[src/rtl/display_pager.sv]
// display_pager: multiplexes PAGES pages of nibbles onto DIGITS active-low
// 7-segment digits. Supports auto-rotation on a dwell timer, manual page
// selection, a page-advance button, per-page leading-zero blanking and
// whole-display blinking. All timing counts the shared clk_en tick.
//
// Ports:
//   clk, rst     system clock, synchronous active-high reset
//   clk_en       single-cycle timebase tick (10 ms)
//   mode_auto    1: auto-rotate, 0: manual page_sel
//   page_sel     page shown in manual mode (out of range selects page 0)
//   next         debounced advance level; its rising edge acts in auto mode
//   page_data    nibbles, page p digit d at [(p*DIGITS+d)*4 +: 4]
//   blank_lz     per-page leading-zero blanking enable
//   blink        blink the whole display
//   seg          active-low GFEDCBA, digit d at [d*7 +: 7] (registered)
//   page         currently displayed page (registered)
//   page_change  one-cycle pulse whenever page changes (registered)
module display_pager #(
    parameter int unsigned DIGITS     = 4,
    parameter int unsigned PAGES      = 4,
    parameter int unsigned DWELL      = 300,
    parameter int unsigned BLINK_HALF = 50,
    parameter int unsigned PW         = $clog2(PAGES)
) (
    input  logic                        clk,
    input  logic                        rst,
    input  logic                        clk_en,
    input  logic                        mode_auto,
    input  logic [PW-1:0]               page_sel,
    input  logic                        next,
    input  logic [PAGES*DIGITS*4-1:0]   page_data,
    input  logic [PAGES-1:0]            blank_lz,
    input  logic                        blink,
    output logic [DIGITS*7-1:0]         seg,
    output logic [PW-1:0]               page,
    output logic                        page_change
);

    localparam int unsigned DW = (DWELL > 1) ? $clog2(DWELL) : 1;
    localparam int unsigned BW = (BLINK_HALF > 1) ? $clog2(BLINK_HALF) : 1;
    localparam int unsigned NW = DIGITS * 4;

    logic [DW-1:0]       dwell_cnt, dwell_nxt;
    logic [BW-1:0]       blink_cnt, blink_nxt;
    logic                phase_on, phase_on_nxt;
    logic                next_d;
    logic                next_rise;
    logic [PW-1:0]       page_nxt, page_inc;
    logic [NW-1:0]       cur_data;
    logic                cur_lz;
    logic                lead;
    logic                blank_all;
    logic [3:0]          nib;
    logic [DIGITS*7-1:0] seg_nxt;

    // Active-high GFEDCBA pattern for one nibble
    function automatic logic [6:0] seg_decode(input logic [3:0] n);
        logic [6:0] s;
        case (n)
            4'h0:    s = 7'b0111111;
            4'h1:    s = 7'b0000110;
            4'h2:    s = 7'b1011011;
            4'h3:    s = 7'b1001111;
            4'h4:    s = 7'b1100110;
            4'h5:    s = 7'b1101101;
            4'h6:    s = 7'b1111101;
            4'h7:    s = 7'b0000111;
            4'h8:    s = 7'b1111111;
            4'h9:    s = 7'b1101111;
            4'hA:    s = 7'b1110111;
            4'hB:    s = 7'b1111100;
            4'hC:    s = 7'b0111001;
            4'hD:    s = 7'b1011110;
            4'hE:    s = 7'b1111001;
            default: s = 7'b1110001;
        endcase
        return s;
    endfunction

    // Page index control: auto rotation, button advance, manual select
    always_comb begin
        page_nxt  = page;
        dwell_nxt = dwell_cnt;
        next_rise = next & ~next_d;
        page_inc  = (page == PW'(PAGES - 1)) ? '0 : page + PW'(1);
        if (mode_auto) begin
            // A button edge on the expiry tick still yields a single advance
            if (next_rise) begin
                page_nxt  = page_inc;
                dwell_nxt = '0;
            end else if (clk_en) begin
                if (dwell_cnt == DW'(DWELL - 1)) begin
                    page_nxt  = page_inc;
                    dwell_nxt = '0;
                end else begin
                    dwell_nxt = dwell_cnt + DW'(1);
                end
            end
        end else begin
            page_nxt  = ({1'b0, page_sel} < (PW + 1)'(PAGES)) ? page_sel : '0;
            dwell_nxt = '0;
        end
    end

    // Blink timebase; phase returns to on as soon as blink drops
    always_comb begin
        blink_nxt    = blink_cnt;
        phase_on_nxt = phase_on;
        if (!blink) begin
            blink_nxt    = '0;
            phase_on_nxt = 1'b1;
        end else if (clk_en) begin
            if (blink_cnt == BW'(BLINK_HALF - 1)) begin
                blink_nxt    = '0;
                phase_on_nxt = ~phase_on;
            end else begin
                blink_nxt = blink_cnt + BW'(1);
            end
        end
    end

    // Select the displayed page's nibbles and its blanking enable
    always_comb begin
        cur_data = '0;
        cur_lz   = 1'b0;
        for (int p = 0; p < int'(PAGES); p++) begin
            if (page == PW'(p)) begin
                cur_data = page_data[p*NW +: NW];
                cur_lz   = blank_lz[p];
            end
        end
    end

    // Decode with leading-zero blanking scanned from the leftmost digit
    always_comb begin
        seg_nxt   = '1;
        nib       = '0;
        blank_all = blink & ~phase_on;
        lead      = cur_lz;
        for (int d = int'(DIGITS) - 1; d >= 0; d--) begin
            nib = cur_data[d*4 +: 4];
            // Digit 0 always shows, so all-zero data reads as a single 0
            if (d == 0) begin
                lead = 1'b0;
            end else begin
                lead = lead & (nib == 4'h0);
            end
            seg_nxt[d*7 +: 7] = (blank_all || lead) ? 7'h7F : ~seg_decode(nib);
        end
    end

    // State and output registers
    always_ff @(posedge clk) begin
        if (rst) begin
            page        <= '0;
            seg         <= '1;
            page_change <= 1'b0;
            dwell_cnt   <= '0;
            blink_cnt   <= '0;
            phase_on    <= 1'b1;
            next_d      <= 1'b0;
        end else begin
            page        <= page_nxt;
            seg         <= seg_nxt;
            page_change <= (page_nxt != page);
            dwell_cnt   <= dwell_nxt;
            blink_cnt   <= blink_nxt;
            phase_on    <= phase_on_nxt;
            next_d      <= next;
        end
    end

endmodule
[config.mk]
export PLATFORM = ihp-sg13g2
export DESIGN_NAME = display_pager
export DESIGN_NICKNAME = d
export VERILOG_FILES = /design/src/rtl/display_pager.sv
export SDC_FILE = /design/constraint.sdc
export NUM_CORES = 1
export LEC_CHECK = 0
export BUFFER_PORTS_ARGS = -buffer_cell sg13g2_buf_4
export CAP_MARGIN = 25
export CORE_UTILIZATION = 30
export DETAILED_ROUTE_END_ITERATION = 6
export GPL_TIMING_DRIVEN = 0
export PLACE_DENSITY_LB_ADDON = 0.05
export SYNTH_ARGS = -nofsm -noshare
export SYNTH_HDL_FRONTEND = slang
export SYNTH_SLANG_ARGS = --single-unit
[constraint.sdc]
create_clock -name clk -period 2.5 [get_ports clk]
set_input_delay 0.375 -clock clk [delete_from_list [all_inputs] [get_ports clk]]
set_output_delay 0.375 -clock clk [all_outputs]
set_load 0.02 [all_outputs]
==> results of run 1 <==
[power groups by stage]
stage	Clock (mW)	Sequential, mW	Combinational, mW
floorplan	0	1.15	0.255
global placement	0	1.12	0.489
detailed placement	0	1.12	0.510
CTS	0.329	1.10	0.512
global route	0.358	1.11	0.556
finish	0.310	1.10	0.507
[layout make-up]
cell class	instances	area share, %
plain buffers	19	3.28
clock buffers	9	1.71
inverters	10	0.736
multi-input cells	239	36.8
flip-flops and latches	48	30.8
tie cells	48	4.56
repair buffers	127	22.1
[cells by family (layout without fill, tap and decap cells)]
family          count (synthesis)  count (layout)  synth area share [%]
simple gates                  136             136                  21.9
compound gates                 60              60                  10.6
flops                          48              48                  42.9
buf+inv                        29             165                  5.60
xor+xnor                       24              24                  6.36
mux                            19              19                  12.5
other cells                     1              48                 0.132
[layout by cell type, fill, tap and decap left out, types with 9 or more instances in the layout]
cell	Yosys	routed
tiehi	1	48
nand2_1	17	17
inv_1	9	9
a21oi_1	19	19
nand3_1	12	12
nor3_1	13	13
and2_1	11	11
mux4_1	17	17
o21ai_1	28	28
nor2_1	34	34
buf_1	11	31
nor2b_1	11	11
buf_4	2	117
nand2b_1	15	15
xor2_1	12	12
dfrbpq_1	48	48
xnor2_1	12	12
[cells in the mapped netlist, types with 2 or more instances]
master	n	area, sq um
nor2_1	34	247
nor2b_1	11	99.8
and2_1	11	99.8
and3_1	3	38.1
nand2_1	17	123
nand3b_1	4	50.8
o21ai_1	28	254
nand4_1	8	87.1
nand2b_1	15	136
buf_4	2	29.0
mux2_1	2	36.3
and4_1	2	29.0
or2_1	2	18.1
xnor2_1	12	174
nand3_1	12	109
inv_1	9	49.0
dfrbpq_1	48	2350
a21o_1	6	76.2
nor3_1	13	118
buf_16	2	90.7
buf_1	11	79.8
mux4_1	17	648
xor2_1	12	174
nor2_2	3	32.7
a21oi_1	19	172
buf_2	3	27.2
a22oi_1	6	65.1
[layer usage]
metal   vias to the layer above  global-route usage [%]  share of wire (%)
Metal5                        -                       0                  0
Metal4                        0                       0                1.2
Metal3                       39                    9.70                 46
Metal2                     1170                    14.8                 53
Metal1                     1487                       -                  -
[final timing paths]
path	start	endpoint	depth (start not counted)	slack, ns
worst max-delay path	page[0]	seg[12]	9	0.32
worst min-delay path	next	next_d	2	0.29
worst max register to register	page[0]	seg[12]	9	0.32
worst min register to register	blink_cnt[0]	blink_cnt[0]	2	0.32
[metrics by stage]
step / util, % / hold slack (ns) / std cells
6_report: 42.8 / 0.288 / 500
2_1_floorplan: - / 0.288 / 364
3_3_place_gp: 41.2 / 0.299 / 470
5_1_grt: 42.8 / 0.255 / 500
4_1_cts: 42.8 / 0.277 / 500
3_5_place_dp: 42.1 / 0.300 / 491
[sequential cells by signal, summed over array words and instances, names as in the netlist]
register	flops
next_d	1
seg	28
page_change	1
page	2
blink_cnt	6
dwell_cnt	9
phase_on	1
[critical path, stage by stage (launching register included)]
cell and delay (ns):
dfrbpq_1 0.25, buf_16 0.11, buf_2 0.20, buf_8 0.14, buf_1 0.32, mux4_1 0.34, nor2_1 0.12, nand4_1 0.14
o21ai_1 0.28, or2_1 0.15
==> metrics.txt, run 1 <==
GRT Util Overall=approximately 6%; clock transition at the registers of the reported paths=0.05 ns; sequential-to-total area share from yosys stat=between 40% and 50%; Clock Path Buffers=2; footprint of the multi-input gates=roughly 0.0028 sq mm; Clk network pwr share=16.1%; Synth warnings=1; Final Hold Viols=0; CTS Hold Bufs=0; fin crit share=87.1%; total power=1.92 mW; Gate power share=26.4%; clk_skew=between 0.007 and 0.008 ns; largest net degree at the start of global routing=9; final global-route overflow total=0; DR vias=approximately 2700; Metal2 wire length=6620 um; setup TNS=0 ns; fill cell count=~1100; Core ar.=about 0.018 sq mm; number of diodes=0; clock sinks=48; Final Wtd Congestion=between 0.5 and 0.6; PwrDens=between 200 and 300 mW/mm^2; starting DRC count in detailed routing=approximately 160; layout cell share with drive strength beyond 1=between 20% and 30%; CTS tree=built; Worst setup SP type=flop; vias in the first global route=between 2000 and 3000; Worst EP required=~2.6 ns; Final ANT Viol Nets=0; Die H=about 170 um; max-fanout violation count=0; Tapcells=0; Routed WL=roughly 13000 um; Final Max Tran Viols=0; DRC viols=0; Metal4 wire len=147 um; Final Instance Area=0.00764 sq mm; NetSw=~0.43 mW; Max VDD drop=2.40 mV; pre-CTS setup slack=a little over 0.09 ns; Synth Register Bits=48; peak fanout along the critical path=8; initial cell density of the core=roughly 31%; Synth Flop Type=dfrbpq_1; CP Class=flop to flop; classification of the worst-slack hold path=input pin to flop; status=completed; Slew @ Worst Pin=about 0.39 ns; Port Buffer Count=106; Arrival @ worst endpoint=approximately 2.3 ns; Mean Syn Cell Area=17.3 sq um; H-tree depth=3; Final setup viols=0; f_max=roughly 460 MHz; RSZ-0062 raised after global routing=no; final net count=578; cell count after synthesis=317; I/O pin total=approximately 110; Slew HR=a little over four fifths; LEAKAGE=678 nW; drt first pass iters=4; TritonCTS buffer count=9; minimum clock period=2.18 ns; first-pass GRT wire length=19300 um; sequential power share=about 57%; Skew-Pair Late Insertion Delay=0.24 ns; vias per std cell=~5.4; sw frac=22.5%; Die Area=between 0.02 and 0.03 sq mm; P&R area growth vs syn=39.5%; setup bufs post-CTS=0; clk root buf=buf_4; Max-Cap Viols=0; Die X=between 150 and 200 um; internal power=about 1.5 mW; row count=35; post-route setup slack=around 0.32 ns; HPWL Detailed=just over 10000 um; mapped cell area=0.00548 sq mm; Post-Place Cell Area=between 0.007 and 0.008 sq mm; initial antenna violation count=0; Metal3 wire length=5750 um; Storage cell area=between 0.002 and 0.0025 sq mm; # resized after CTS=0; element type at the critical path end=flop; Yosys cell types=32; DR WL/cell=between 20 and 30 um
(Power assumes the default switching activity.)
==> run 2: changes to the inputs <==
--- a/config.mk
+++ b/config.mk
@@ -6,7 +6,7 @@
 export NUM_CORES = 1
 export LEC_CHECK = 0
 export BUFFER_PORTS_ARGS = -buffer_cell sg13g2_buf_4
-export CAP_MARGIN = 25
+export CAP_MARGIN = 15
 export CORE_UTILIZATION = 30
 export DETAILED_ROUTE_END_ITERATION = 6
 export GPL_TIMING_DRIVEN = 0
==> constraint.sdc (replaced) <==
create_clock -name clk -period 2.14 [get_ports clk]
set_input_delay 0.321 -clock clk [delete_from_list [all_inputs] [get_ports clk]]
set_output_delay 0.321 -clock clk [all_outputs]
set_load 0.02 [all_outputs]
==> run 2 against run 1 <==
Clock power increased by 16%; routed wire length about the same; global-route usage unchanged; sequential share of layout area decreased by 0.051 points; utilization increased by 0.071 points; combinational power increased by 17%; largest cell class unchanged; largest power group unchanged.
==> metrics.txt, run 2 (same netlist as run 1, synthesis figures left out) <==
Largest register FFs=28; PwrDens=a little under 300 mW/mm^2; dpl cells=491; vias in the first global route=roughly 2800; P&R area growth vs syn=39.7%; CP Class=flop to flop; Port Buffer Count=about 110; final global-route overflow total=0; fill cell count=1139; element type at the critical path end=flop; CTS tree=built; Max VDD drop=2.79 mV; initial cell density of the core=between 30% and 40%; number of diodes=0; HPWL Detailed=about 10000 um; Final Wtd Congestion=0.523; first-pass GRT wire length=about 19000 um; post-route setup slack=around 0.18 ns; final net count=579; minimum clock period=roughly 2.0 ns; Slew @ Worst Pin=between 0.3 and 0.4 ns; starting DRC count in detailed routing=141; Routed WL=12500 um; Worst EP required=2.26 ns; DR WL/cell=~25 um; Largest Register=seg; GRT Util Overall=~6%; Die Area=a little under 0.03 sq mm; largest net degree at the start of global routing=9; status=completed; I/O pin total=107; highest-count cells in the layout ignoring fill and taps=117 x buf_4, 48 x dfrbpq_1, 48 x tiehi, 34 x nor2_1, 29 x buf_1; sequential power share=~57%; footprint of the multi-input gates=0.00281 sq mm; max-fanout violation count=0; Skew-Pair Late Insertion Delay=roughly 0.24 ns; pre-CTS setup slack=-0.267 ns; LEAKAGE=between 600 and 700 nW; biggest regs=seg x28, dwell_cnt x9, blink_cnt x6; clk root buf=buf_4; internal power=~1.7 mW; Final setup viols=0; hold_ws=~0.23 ns; DRC viols=0; Post-Place Cell Area=around 0.0075 sq mm; clock sinks=48; vias per std cell=roughly 5.4; Die X=170 um; DR vias=~2700; clock transition at the registers of the reported paths=about 0.050 ns; Slew HR=roughly 86%; fin crit share=around nine tenths; Final Max Tran Viols=0; peak fanout along the critical path=8; row count=35; most common cell after layout, fill and taps aside=buf_4; TritonCTS buffer count=9; total power=2.24 mW; CTS Hold Bufs=0; clk_skew=0.00729 ns; Final ANT Viol Nets=0; NetSw=between 0.5 and 0.6 mW; sw frac=between 20% and 30%; classification of the worst-slack hold path=input pin to flop; Tapcells=0; Final Hold Viols=0; H-tree depth=3; Core ar.=between 0.015 and 0.02 sq mm; Clk network pwr share=between 15 and 20%; RSZ-0062 raised after global routing=no; Finished Layout Cells=501; f_max=approximately 510 MHz; Arrival @ worst endpoint=approximately 2.1 ns; Clock Path Buffers=2; Storage cell area=~0.0024 sq mm; Die H=170 um; layout cell share with drive strength beyond 1=between 20% and 30%; Max-Cap Viols=0; Final Instance Area=between 0.007 and 0.008 sq mm; drt first pass iters=4; initial antenna violation count=0; Gate power share=about a quarter; Worst setup SP type=flop
==> run 2: cell types whose count changed in the layout (fill, tap and decap cells not counted) <==
cell | previous run | this run
buf_2 | 4 | 7
buf_1 | 31 | 29
==> run 2: metrics by stage <==
step,utilization (%),TNS (ns)
CTS,42.9,0
detailed placement,42.1,-2.52
global route,42.9,0
global placement,41.2,0
floorplan,-,0
finish,42.9,0
==> run 2: worst max-delay path, stage by stage (launching register included) <==
cell and delay (ns):
dfrbpq_1 0.25, buf_16 0.11, buf_2 0.21, mux4_1 0.28
buf_4 0.09, buf_1 0.13, nor2_2 0.10, nand4_1 0.29
o21ai_1 0.16, buf_2 0.14, nand3b_1 0.08
==> run 2: cell type report <==
cell class,instances,area share [%]
buffer,19,3.27
clock buffer,9,1.71
inverter,10,0.735
multi-input combinational,239,36.8
sequential,48,30.7
tie,48,4.55
timing repair buffer,128,22.3
==> run 2: path summary, 6_finish.rpt <==
kind	start	end	slack [ns]	depth (start not counted)
max reg2reg	page[0]	seg[10]	0.18	10
min reg2reg	blink_cnt[0]	blink_cnt[0]	0.32	2
min	next	next_d	0.23	2
max	page[0]	seg[10]	0.18	10
==> run 2: routing by layer <==
layer   up-vias  track usage (%)  wire, um
Metal5        -                0         0
Metal4        0                0        82
Metal3       32             9.70      5780
Metal2     1183             14.8      6640
Metal1     1490                -         -
==> run 2: power by group through the flow <==
| stage | clock network [mW] | registers (mW) | logic, mW |
|---|---|---|---|
| floorplan | 0 | 1.35 | 0.298 |
| CTS | 0.384 | 1.29 | 0.598 |
| global placement | 0 | 1.30 | 0.571 |
| detailed placement | 0 | 1.31 | 0.595 |
| global route | 0.418 | 1.29 | 0.650 |
| finish | 0.361 | 1.29 | 0.592 |
==> run 2: timing repair <==
item / 4_1_cts / 5_1_grt
pin swaps: 0 / 1
hold endpoints to repair: 0 / 0
setup endpoints to repair: 17 / 6
resized for setup: 3 / 0
setup buffers: 0 / 1
